## src/rtl/fifo_wr_arbiter.sv

```systemverilog
// Round-robin write-side arbiter sharing one FIFO write port among NUM_REQ producers.
// Optional per-producer accepted-word counters are built when ARB_STATS_EN is defined.
module fifo_wr_arbiter #(
  parameter int NUM_REQ    = 4,
  parameter int DATA_WIDTH = 32,
  parameter int MAX_BURST  = 8,
  parameter int CNT_WIDTH  = 16
) (
  input  logic                            clk,
  input  logic                            rst,
  input  logic [NUM_REQ-1:0]              req,
  input  logic [NUM_REQ*DATA_WIDTH-1:0]   req_wdata,
  output logic [NUM_REQ-1:0]              ack,
  output logic                            fifo_wen,
  output logic [DATA_WIDTH-1:0]           fifo_wdata,
  input  logic                            fifo_full,
  output logic                            grant_valid,
  output logic [$clog2(NUM_REQ)-1:0]      grant_idx,
  output logic [NUM_REQ*CNT_WIDTH-1:0]    stat_cnt
);

  localparam int IW = $clog2(NUM_REQ);
  localparam int BW = $clog2(MAX_BURST + 1);

  localparam logic [0:0] ST_IDLE  = 1'b0;
  localparam logic [0:0] ST_BURST = 1'b1;

  logic [0:0]    state;
  logic [IW-1:0] grant_q;
  logic [IW-1:0] last_grant;
  logic [BW-1:0] beat_cnt;
  logic [IW-1:0] next_idx;
  logic          any_req;
  logic          req_g;
  logic          accept;

  // Search upward from last_grant+1, wrapping; the first hit wins.
  always_comb begin
    int unsigned cand;
    cand     = 0;
    next_idx = last_grant;
    any_req  = 1'b0;
    for (int unsigned off = 1; off <= NUM_REQ; off++) begin
      cand = (int'(last_grant) + off) % NUM_REQ;
      if (!any_req && req[cand]) begin
        any_req  = 1'b1;
        next_idx = IW'(cand);
      end
    end
  end

  // A word presented during reset is never acked, so an aborted burst writes nothing extra.
  assign req_g  = req[grant_q];
  assign accept = (state == ST_BURST) && req_g && !fifo_full && !rst;

  always_comb begin
    ack          = '0;
    ack[grant_q] = accept;
  end

  assign fifo_wen    = accept;
  assign fifo_wdata  = req_wdata[grant_q*DATA_WIDTH +: DATA_WIDTH];
  assign grant_valid = (state == ST_BURST);
  assign grant_idx   = grant_q;

  always_ff @(posedge clk) begin
    if (rst) begin
      state      <= ST_IDLE;
      grant_q    <= '0;
      last_grant <= IW'(NUM_REQ - 1);
      beat_cnt   <= '0;
    end else begin
      case (state)
        ST_IDLE: begin
          if (any_req) begin
            grant_q  <= next_idx;
            beat_cnt <= '0;
            state    <= ST_BURST;
          end
        end
        ST_BURST: begin
          if (accept) begin
            beat_cnt <= beat_cnt + 1'b1;
            if (beat_cnt == BW'(MAX_BURST - 1)) begin
              state      <= ST_IDLE;
              last_grant <= grant_q;
            end
          end else if (!req_g) begin
            state      <= ST_IDLE;
            last_grant <= grant_q;
          end
        end
        default: state <= ST_IDLE;
      endcase
    end
  end

`ifdef ARB_STATS_EN
  logic [CNT_WIDTH-1:0] cnt [NUM_REQ];

  // Saturating counters: they stick at all-ones rather than wrap.
  always_ff @(posedge clk) begin
    if (rst) begin
      for (int unsigned i = 0; i < NUM_REQ; i++) cnt[i] <= '0;
    end else begin
      for (int unsigned i = 0; i < NUM_REQ; i++) begin
        if (ack[i] && (cnt[i] != '1)) cnt[i] <= cnt[i] + 1'b1;
      end
    end
  end

  always_comb begin
    stat_cnt = '0;
    for (int unsigned i = 0; i < NUM_REQ; i++) stat_cnt[i*CNT_WIDTH +: CNT_WIDTH] = cnt[i];
  end
`else
  assign stat_cnt = '0;
`endif

endmodule

```

## config.mk

```make
export PLATFORM = asap7
export DESIGN_NAME = fifo_wr_arbiter
export DESIGN_NICKNAME = d
export VERILOG_FILES = /design/src/rtl/fifo_wr_arbiter.sv
export SDC_FILE = /design/constraint.sdc
export NUM_CORES = 1
export LEC_CHECK = 0
export ABC_AREA = 1
export BUFFER_PORTS_ARGS = -buffer_cell BUFx3_ASAP7_75t_R
export CORE_MARGIN = 1
export CORE_UTILIZATION = 38
export CORNER = BC
export DETAILED_ROUTE_END_ITERATION = 8
export MAX_ROUTING_LAYER = M5
export PLACE_DENSITY = 0.85
export REMOVE_ABC_BUFFERS = 1
export SYNTH_ARGS = -nofsm -noshare
export SYNTH_HDL_FRONTEND = slang
export SYNTH_SLANG_ARGS = --single-unit
```

## constraint.sdc

```tcl
# times in ps, capacitances in fF
create_clock -name clk -period 240 [get_ports clk]
set_clock_uncertainty 5 [all_clocks]
set_input_delay 36 -clock clk [delete_from_list [all_inputs] [get_ports clk]]
set_output_delay 36 -clock clk [all_outputs]
set_load 10 [all_outputs]
```

==> summary.txt, run 1 <==
Power
  – Reg power frac: slightly above 6%
  – Power consumption: roughly 1.6 mW
  – Worst IR drop on VDD: 0.00992 V
  – Pwr Density: approximately 34,000 mW/mm^2
  – Pint: 0.634 mW
  – Leakage: about 28 nW
  – Switching Share: between 60% and 70%
  – Gate power share: about nine tenths
  – Net Switching: between 0.9 and 1 mW
  – Clock network power share: approximately 2.7%

Worst hold path
  – Tightest Hold Check Type: in2reg
  – Hold path depth: 2
  – Hold endpoint: beat_cnt[3]
  – HP Start: rst

Cells and area
  – Fill count: 410
  – Layout area overhead: 59.9%
  – Register area: ~2.7 sq um
  – Fin area: approximately 46 sq um
  – Antenna diodes: 0
  – Fin cells: just over 500
  – Multi-input combinational cell area: between 15 and 20 sq um
  – Fraction of layout cells with a size suffix above 1: 50.0%
  – Fin util: between 60% and 70%
  – Nets@finish: 584

STA
  – Hold Vio Cnt, Final: 0
  – Final hold slack: 14.5 ps
  – Final Slew Violations: 0
  – Setup TNS: -30.7 ps
  – Minimum clock period: 245 ps
  – Achievable Freq: roughly 4 GHz
  – Setup-failing EPs final: 15
  – Worst-Margin Slew: approximately 86 ps
  – Unrepaired setup endpoints after global routing: yes
  – Worst Setup Slack, final: -5.22 ps
  – Worst slew margin: approximately 73%
  – Final worst-path cycle share: 102%

Die
  – Chip Height: 10.7 microns
  – Core area: between 70 and 80 sq um
  – Starting Density: about two fifths
  – Die area: approximately 110 sq um
  – Die W: ~11 microns
  – Rows: 32
  – IO Pins: roughly 240

Route
  – Via count: between 3,000 and 4,000
  – ANT nets after route: 0
  – DRT iter0 DRCs: 117
  – TritonRoute pass-1 iters: 4
  – Detail Route M4 WL: 183 microns
  – Average wire per standard cell: 2.11 microns
  – Residual DRC count: 0
  – DRT Wirelength: 1.08 mm
  – Vias per Instance: roughly 6.3
  – DRT M2 WL: 328 microns
  – Routed M3 length: ~440 microns

Clock tree
  – Post-CTS Hold Buffers: 0
  – Worst-skew pair later-pin latency: ~29 ps
  – Clock-pin slew of the registers on the worst-case setup and hold paths: about 14 ps
  – Clock root buffer master: BUFx2
  – Clock Path Buffers: 2
  – CTS tree: done
  – CTS sink cnt: 9
  – CTS buffer count: 3
  – CTS H-Tree Depth: 1

Synth
  – Top cells by area, synth: BUFx2 (19%), AO221x1 (16%), AO22x1 (15%)
  – Top cell type's share of synthesized area: between 10% and 20%
  – Count leader, synth: BUFx2
  – Post-synth top area cell: BUFx2
  – Syn avg cell area: roughly 0.11 sq um
  – Post-synth top cells: BUFx2 (76), AO221x1 (32), AO22x1 (32), NAND2x1 (32), INVx1 (16)
  – Post-synthesis compound-gate area fraction: 42.5%
  – Post-Syn Instances: ~270
  – Simple-gate share of the synthesized area: 22.3%
  – Post-synth ARST share: 0%
  – Yosys warns: 1
  – Synth unique cells: 27
  – XOR/XNOR Fraction of Synth Area: under 10%
  – Ys flop type: DFFHQNx1
  – Sequential element share of the synthesized area: a little under a tenth
  – Post-synthesis adder-cell area fraction: 0%
  – #FFs+latches synth: 9
  – Largest family of logic cells by synthesized area: compound AO/OA/AOI/OAI gates
  – Synth Cell Area: a little under 30 sq um

Job
  – Max_cap viols: 0

Setup path
  – WS Path Type: reg2out
  – Reg2reg end: grant_idx[1]
  – Cell mode on critical path: BUFx6f
  – Crit-path slowest cell: DFFHQNx2
  – CP required: around 200 ps
  – Worst Setup End Kind: output pin
  – Crit path max fanout: 8
  – Reg2Reg Depth: 9
  – R2R Setup Slk: about 26 ps
  – Max stage delay on crit path: 50 ps
  – R2r startpoint: last_grant[0]
  – Worst Setup Start Kind: register
  – Crit path arrival time: approximately 200 ps
  – CP Cell Sequence: BUFx6f -> NOR2x2 -> BUFx6f -> BUFx6f -> AO22x1 -> AO221x1 -> BUFx6f

Placed design
  – Port Buffer Count: about 170
  – Final HPWL from detailed placement: around 900 microns
  – Dpl cells: around 500
  – Gpl congestion: roughly 0.6
  – Pre-CTS WS: approximately 20 ps
  – Placed inst area: ~43 sq um

Global routing
  – Pin count of the biggest net entering global routing: 34
  – Total gr overflow: 0
  – Vias in the first global route: between 3,000 and 4,000
  – Gr usage total: approximately 13%
  – M4 Usage GRT: between 4 and 5%
  – Global-route wire length before repair: about 1.4 mm
  – GR peak layer: M2
  – M2 Usage GRT: around a fifth
  – M3 Use GR: a little under a fifth

Run status
  – Failing checks: setup timing
  – Status: finished, violations left
power groups by stage:
stage / clock [mW] / sequential, mW / combinational (mW)
after global routing: 0.0447 / 0.0996 / 1.48
after floorplan: 0 / 0.105 / 0.965
after global placement: 0 / 0.0969 / 1.31
final: 0.0421 / 0.0988 / 1.44
after CTS: 0.0423 / 0.0977 / 1.34
after detailed placement: 0 / 0.0972 / 1.32
critical path, delay by kind of cell (launching register included):
| family | cells | cell delay, ps |
|---|---|---|
| AOI/OAI and AO/OA | 2 | 44 |
| buffers and inverters | 4 | 66 |
| and+or+nand+nor | 1 | 11 |
| DFF | 1 | 50 |
per-layer routing:
metal  vias up  part of all wire (%)
M3         339                    41
M1        1205                     -
M5           0                    12
M7           -                     0
M4         126                    17
M6           0                     0
M2        1556                    30
final cells by class:
class | instances | share of cell area [%]
Multi-Input combinational cell | 160 | 42.1
Timing Repair Buffer | 191 | 39.3
Tap cell | 64 | 4.04
Inverter | 20 | 2.11
Tie cell | 64 | 6.06
Sequential cell | 9 | 5.74
Clock buffer | 4 | 0.631
how the worst max path moves through the flow:
stage          depth (start not counted)              to         start  slack, ps
2_1_floorplan                          6        fifo_wen  grant_idx[0]        -23
3_3_place_gp                           4  fifo_wdata[10]  grant_idx[0]         22
3_5_place_dp                           4   fifo_wdata[2]  grant_idx[0]         20
4_1_cts                                6   fifo_wdata[2]  grant_idx[0]        0.6
5_1_grt                                7   fifo_wdata[1]  grant_idx[0]         -9
6_report                               7   fifo_wdata[1]  grant_idx[0]         -5
what timing repair did:
item | CTS | global route
resized for setup | 5 | 52
setup endpoints to repair | 35 | 36
hold endpoints to repair | 0 | 0
setup buffers | 2 | 6
gates cloned | 0 | 2
pin swaps | 0 | 3
cell families after synthesis:
family / Yosys count
DFF: 9
xor gates and xnor gates: 3
other: 1
buffers and inverters: 99
and+or+nand+nor: 63
AOI/OAI and AO/OA: 94
sequential cells by signal, summed over array words and instances (netlist names):
signal       count
grant_valid      1
last_grant       2
grant_idx        2
beat_cnt         4
cells in the final DEF (no fill, tap or decap), types with 7 or more instances in the layout:
| cell type | synthesis | layout |
|---|---|---|
| BUFx3 | 0 | 164 |
| TIELOx1 | 1 | 64 |
| AO221x1 | 32 | 32 |
| NAND2x1 | 32 | 32 |
| AO22x1 | 32 | 28 |
| BUFx6f | 1 | 23 |
| INVx1 | 16 | 15 |
| AOI21x1 | 12 | 12 |
| OAI21x1 | 7 | 7 |
| DFFHQNx1 | 9 | 7 |
No activity file was read; power rests on OpenSTA's default activity.
==> run 2, diff against run 1 <==
CTS_CLUSTER_SIZE = 40   (was unset)
PLACE_DENSITY = unset   (was 0.85)
PLACE_DENSITY_LB_ADDON = 0.12   (was unset)
==> summary.txt, run 2 (same netlist as run 1, synthesis figures left out) <==
Power
  – Pwr Density: 33,500 mW/mm^2 (-2.3%)
  – Pint: 0.564 mW (-11%)
  – Clock network power share: 2.9% (+0.2 points)
  – Gate power share: 90.5% (-0.6 points)
  – Worst IR drop on VDD: 0.00938 V (-5.4%)
  – Reg power frac: 6.6% (+0.4 points)
  – Leakage: 25.7 nW (-8.2%)
  – Switching Share: 62.2% (+2.1 points)
  – Net Switching: 0.926 mW (-2.6%)

Setup path
  – R2R Setup Slk: 43 ps (+16 ps)
  – Crit path buffers/inverters: 3 (-1)
  – CP Cell Sequence: INVx2 -> NOR2x1 -> BUFx4f -> AO221x1 -> BUFx3
  – Crit path max fanout: 33 (+25)
  – Worst Setup Start Kind: register
  – R2r startpoint: last_grant[0]
  – Reg2reg end: grant_idx[1]
  – Crit path arrival time: 197 ps (-7 ps)
  – CP delay by family, top: buffers and inverters
  – WS Path Type: reg2out
  – Crit-path slowest cell: DFFHQNx2
  – Worst Setup End Kind: output pin
  – Max stage delay on crit path: 53 ps (+3 ps)
  – CP required: 199 ps (about the same)
  – Reg2Reg Depth: 10 (+1)

Die
  – Die area: 115 sq um (unchanged)
  – Chip Height: 10.7 microns (unchanged)
  – IO Pins: 239 (unchanged)
  – Starting Density: 38.5% (unchanged)
  – Die W: 10.7 microns (unchanged)
  – Core area: 75.1 sq um (unchanged)
  – Rows: 32 (unchanged)

Route
  – Vias per Instance: 6.31 (+0.19%)
  – ANT nets after route: 0 (unchanged)
  – Average wire per standard cell: 2.04 microns (-3.3%)
  – TritonRoute pass-1 iters: 4 (unchanged)
  – DRT Wirelength: 1.04 mm (-4.1%)
  – Via count: 3,207 (-0.59%)
  – Residual DRC count: 0 (unchanged)
  – DRT iter0 DRCs: 118 (+0.85%)

Worst hold path
  – Hold endpoint: beat_cnt[2]
  – HP Start: rst
  – Tightest Hold Check Type: in2reg
  – Hold path depth: 2 (unchanged)

Clock tree
  – CTS buffer count: 3 (unchanged)
  – Post-CTS Hold Buffers: 0 (unchanged)
  – Worst-skew pair later-pin latency: 29 ps (about the same)
  – Clock Path Buffers: 2 (unchanged)
  – CTS H-Tree Depth: 1 (unchanged)
  – Clock-pin slew of the registers on the worst-case setup and hold paths: 14 ps (about the same)
  – Clock root buffer master: BUFx2
  – CTS sink cnt: 9 (unchanged)
  – CTS tree: done

Cells and area
  – Commonest cells after routing, fill and taps aside: BUFx3 (182), TIELOx1 (64), AO22x1 (32), AO221x1 (32), NAND2x1 (32)
  – Antenna diodes: 0 (unchanged)
  – Most flops, register: beat_cnt
  – Fraction of layout cells with a size suffix above 1: 48.4% (-1.6 points)
  – Commonest non-fill, non-tap cell in the layout: BUFx3
  – Fin area: 44.5 sq um (-3.8%)
  – Max reg flops: 4 (unchanged)
  – Fill count: 455 (+11%)
  – Nets@finish: 580 (-0.68%)
  – Layout area overhead: 53.9%

STA
  – Final worst-path cycle share: 99.3% (-2.9 points)
  – Final Slew Violations: 0 (unchanged)
  – Worst-Margin Slew: 53.7 ps (-32.4 ps)
  – Achievable Freq: 4.20 GHz (+2.9%)
  – Worst slew margin: 83.2% (+10 points)
  – Minimum clock period: 238 ps (-6.89 ps)
  – Hold Vio Cnt, Final: 0 (unchanged)
  – Setup-failing EPs final: 0 (-15)
  – Setup TNS: 0 ps (+30.7 ps)
  – Unrepaired setup endpoints after global routing: yes

Global routing
  – Pin count of the biggest net entering global routing: 34 (unchanged)
  – Total gr overflow: 0 (unchanged)
  – Global-route wire length before repair: 1.49 mm (+2.6%)
  – Vias in the first global route: 2,958 (-4.3%)
  – Gr usage total: 13.3% (+0.53 points)

Run status
  – Status: finished clean

Placed design
  – Port Buffer Count: 174 (unchanged)
  – Gpl congestion: 0.592 (-1.3%)
  – Placed inst area: 43.6 sq um (+0.34%)
  – Final HPWL from detailed placement: 903 microns (+1.6%)

Job
  – Max_cap viols: 0 (unchanged)
==> run 2: worst max-delay path by stage <==
stage                       startpoint        endpoint  slack (ps)  cells past startpoint
after floorplan           grant_idx[0]        fifo_wen         -23                      6
after global placement    grant_idx[0]  fifo_wdata[19]          23                      6
after detailed placement  grant_idx[0]   fifo_wdata[3]          20                      6
after CTS                 grant_idx[0]   fifo_wdata[3]           3                      6
after global routing      grant_idx[1]  fifo_wdata[31]        -0.8                      5
final                     grant_idx[1]  fifo_wdata[16]           2                      5
==> run 2: power groups by stage <==
stage / clock [mW] / combinational [mW] / sequential, mW
floorplan: 0 / 0.965 / 0.105
global placement: 0 / 1.32 / 0.0970
detailed placement: 0 / 1.32 / 0.0973
CTS: 0.0433 / 1.34 / 0.0985
global route: 0.0457 / 1.39 / 0.0994
finish: 0.0431 / 1.35 / 0.0984
==> run 2: final cells by class <==
cell class	instances	area, sq um	share of cell area [%]
clock buffers	4	0.292	0.656
inverters	20	0.977	2.20
multi-input cells	160	19.3	43.4
flip-flops and latches	9	2.65	5.97
well taps	64	1.87	4.20
tie cells	64	2.80	6.30
repair buffers	187	16.6	37.2
==> run 2: per-layer routing <==
metal	global-route usage [%]	up-vias	routed length (microns)
M1	-	1197	-
M2	21.8	1521	315
M3	17.8	347	394
M4	4.54	142	185
M5	6.38	0	141
M6	-	0	0
M7	-	-	0
==> run 2: per-stage QoR <==
stage,power (mW),setup WS (ps),std cells,hold slack (ps),util (%)
2_1_floorplan,1.07,-22.9,253,25.7,-
4_1_cts,1.48,2.68,506,13.5,58.9
3_3_place_gp,1.42,23.0,501,46.2,58.0
5_1_grt,1.53,-0.842,508,13.3,59.2
6_report,1.49,1.67,508,13.8,59.2
3_5_place_dp,1.42,20.4,501,46.2,58.0
==> run 2: what timing repair did <==
item,in CTS,in global routing
setup endpoints to repair,32,31
gates resized for setup,8,3
setup buffers,1,2
==> run 3, diff against run 2 <==
ABC_AREA = unset   (was 1)
CORE_UTILIZATION = 40   (was 38)
==> summary.txt, run 3 <==
Global routing
  – Gr usage total: 13.3% (+0.015 points)
  – Pin count of the biggest net entering global routing: 35 (+2.9%)
  – Global-route wire length before repair: 1.65 mm (+11%)
  – Vias in the first global route: 3,444 (+16%)
  – Total gr overflow: 0 (unchanged)

Run status
  – Status: finished, violations left
  – Failing checks: setup timing

Worst hold path
  – Tightest Hold Check Type: in2reg
  – HP Start: rst
  – Hold path depth: 2 (unchanged)
  – Hold endpoint: last_grant[0]

Setup path
  – Reg2reg end: beat_cnt[1]
  – Crit path max fanout: 4 (-88%)
  – Max stage delay on crit path: 48 ps (-5 ps)
  – Worst Setup End Kind: output pin
  – WS Path Type: reg2out
  – R2r startpoint: grant_idx[0]
  – Cell mode on critical path: BUFx3
  – CP Cell Sequence: BUFx3 -> BUFx3 -> OA211x2 -> OR5x1 -> INVx3 -> BUFx6f
  – Reg2Reg Depth: 7 (-3)
  – R2R Setup Slk: 34 ps (-8 ps)
  – Worst Setup Start Kind: register
  – Crit path arrival time: 200 ps (+2 ps)
  – CP required: 199 ps (about the same)
  – Crit-path slowest cell: DFFHQNx2

Synth
  – Synth Cell Area: 33.4 sq um (+15%)
  – Synth unique cells: 29 (+7.4%)
  – Count leader, synth: BUFx2
  – Sequential element share of the synthesized area: 7.87% (-1.2 points)
  – Top cells by area, synth: AO21x1 (19%), BUFx2 (19%), AND2x2 (17%)
  – Yosys warns: 1 (unchanged)
  – Ys flop type: DFFHQNx1
  – Post-synth top cells: BUFx2 (86), AO21x1 (73), AND2x2 (65)
  – Post-Syn Instances: 364 (+35%)
  – Post-synth top area cell: AO21x1
  – Top cell type's share of synthesized area: 19.1% (-0.029 points)
  – #FFs+latches synth: 9 (unchanged)
  – Syn avg cell area: 0.0916 sq um (-15%)
  – Post-synth ARST share: 0% (unchanged)

STA
  – Worst Setup Slack, final: -0.627 ps (-2.30 ps)
  – Final Slew Violations: 0 (unchanged)
  – Final worst-path cycle share: 100% (+0.96 points)
  – Final hold slack: 21.1 ps (+7.21 ps)
  – Minimum clock period: 241 ps (+2.30 ps)
  – Setup TNS: -0.990 ps (-0.990 ps)
  – Worst-Margin Slew: 76.5 ps (+22.8 ps)
  – Hold Vio Cnt, Final: 0 (unchanged)
  – Unrepaired setup endpoints after global routing: yes
  – Setup-failing EPs final: 2 (+2)
  – Worst slew margin: 76.1% (-7.1 points)
  – Achievable Freq: 4.16 GHz (-0.95%)

Cells and area
  – Fraction of layout cells with a size suffix above 1: 63.8% (+15 points)
  – Most flops, register: beat_cnt
  – Commonest non-fill, non-tap cell in the layout: BUFx3
  – Register area: 2.64 sq um (-0.55%)
  – Layout area overhead: 50.0%
  – Fill count: 500 (+9.9%)
  – Nets@finish: 666 (+15%)
  – Max reg flops: 4 (unchanged)
  – Multi-input combinational cell area: 23.4 sq um (+21%)
  – Commonest cells after routing, fill and taps aside: BUFx3 (155), AO21x1 (73), AND2x2 (64), TIELOx1 (64), OR2x2 (36)
  – Antenna diodes: 0 (unchanged)
  – Fin util: 61.9% (+2.7 points)

Clock tree
  – Clock root buffer master: BUFx2
  – CTS sink cnt: 9 (unchanged)
  – Clock Path Buffers: 2 (unchanged)
  – CTS H-Tree Depth: 1 (unchanged)
  – CTS tree: done
  – Worst-skew pair later-pin latency: 29 ps (about the same)
  – Clock-pin slew of the registers on the worst-case setup and hold paths: 13 ps (about the same)
  – CTS buffer count: 3 (unchanged)

Route
  – Via count: 3,607 (+12%)
  – DRT iter0 DRCs: 52 (-56%)
  – Average wire per standard cell: 1.87 microns (-8.4%)
  – ANT nets after route: 0 (unchanged)
  – TritonRoute pass-1 iters: 4 (unchanged)
  – DRT Wirelength: 1.12 mm (+7.5%)
  – Vias per Instance: 6.05 (-4.1%)
  – Residual DRC count: 0 (unchanged)

Die
  – Starting Density: 41.3% (+2.8 points)
  – IO Pins: 239 (unchanged)
  – Die area: 124 sq um (+7.8%)
  – Rows: 33 (+3.1%)
  – Die W: 11.1 microns (+3.8%)
  – Chip Height: 11.1 microns (+3.8%)
  – Core area: 80.8 sq um (+7.6%)

Placed design
  – Gpl congestion: 0.582 (-1.7%)
  – Final HPWL from detailed placement: 889 microns (-1.5%)
  – Port Buffer Count: 174 (unchanged)

Job
  – Max_cap viols: 0 (unchanged)

Power
  – Leakage: 35.7 nW (+39%)
  – Pwr Density: 17,300 mW/mm^2 (-49%)
  – Worst IR drop on VDD: 0.00440 V (-53%)
[run 3: changes by cell type after synthesis, moves of 6 or more]
cell     change
NAND3x1      -6
OAI21x1      -6
AO21x1      +67
OA21x2      +33
AO22x1      -31
AND2x2      +63
AO221x1     -30
INVx1        -6
AOI21x1     -10
BUFx2       +10
OR2x2       +36
NAND2x1     -25
[run 3: what timing repair did]
action	in CTS	in global routing
setup endpoints to repair	33	33
setup buffers	4	2
resized for setup	23	32
hold buffers	0	0
pin swaps	1	0
cloned	2	0
[run 3: worst max path at each step]
stage	from	to	slack, ps	cells past startpoint
after floorplan	grant_idx[0]	fifo_wdata[0]	-239	4
after global placement	grant_idx[0]	fifo_wdata[6]	20	6
after detailed placement	grant_idx[0]	fifo_wdata[7]	18	6
after CTS	grant_idx[0]	fifo_wen	0.9	6
after global routing	grant_idx[0]	fifo_wdata[12]	-5	7
final	grant_idx[0]	fifo_wen	-0.6	6
[run 3: worst max-delay path: cells and delay by family (launching register included)]
family | cells | cell delay [ps]
AOI/OAI and AO/OA | 1 | 23
buffers and inverters | 4 | 58
DFF | 1 | 48
and+or+nand+nor | 1 | 39
[run 3: routing by layer]
layer	share of wire, %	routed length (microns)	GRT usage [%]
M2	34	375	22.7
M3	41	457	18.9
M4	16	176	3.82
M5	9.5	106	4.55
M6	0	0	-
M7	0	0	-
[run 3: area by class of cell]
| class | instances | share of cell area, % |
|---|---|---|
| clock buffer | 4 | 0.583 |
| inverter | 12 | 1.19 |
| tap | 66 | 3.85 |
| sequential | 9 | 5.28 |
| multi-input combinational | 251 | 46.8 |
| tie | 64 | 5.60 |
| timing repair buffer | 190 | 36.8 |
[run 3: cell families (layout without fill, tap and decap cells)]
logic type	after synthesis	count (layout)	share of synthesized area, %
flops	9	9	7.87
compound gates	122	122	35.5
simple gates	129	129	34.4
buf+inv	103	206	22.1
other cells	1	64	0.131
[run 3: report_power, final]
group	total (mW)	switching [mW]	internal [mW]
registers	0.0719	0.00763	0.0643
logic	0.749	0.418	0.331
clock network	0.0422	0.0201	0.0220
total	0.863	0.446	0.418
[run 3: metrics by stage]
stage	total power, mW	setup slack, ps	cell area, sq um	std cells
after detailed placement	0.765	17.6	47.3	584
after floorplan	0.598	-239	29.3	336
after global placement	0.764	20.1	47.3	584
after CTS	0.833	0.869	48.9	594
final	0.863	-0.627	50.0	596
after global routing	0.885	-5.36	50.0	596
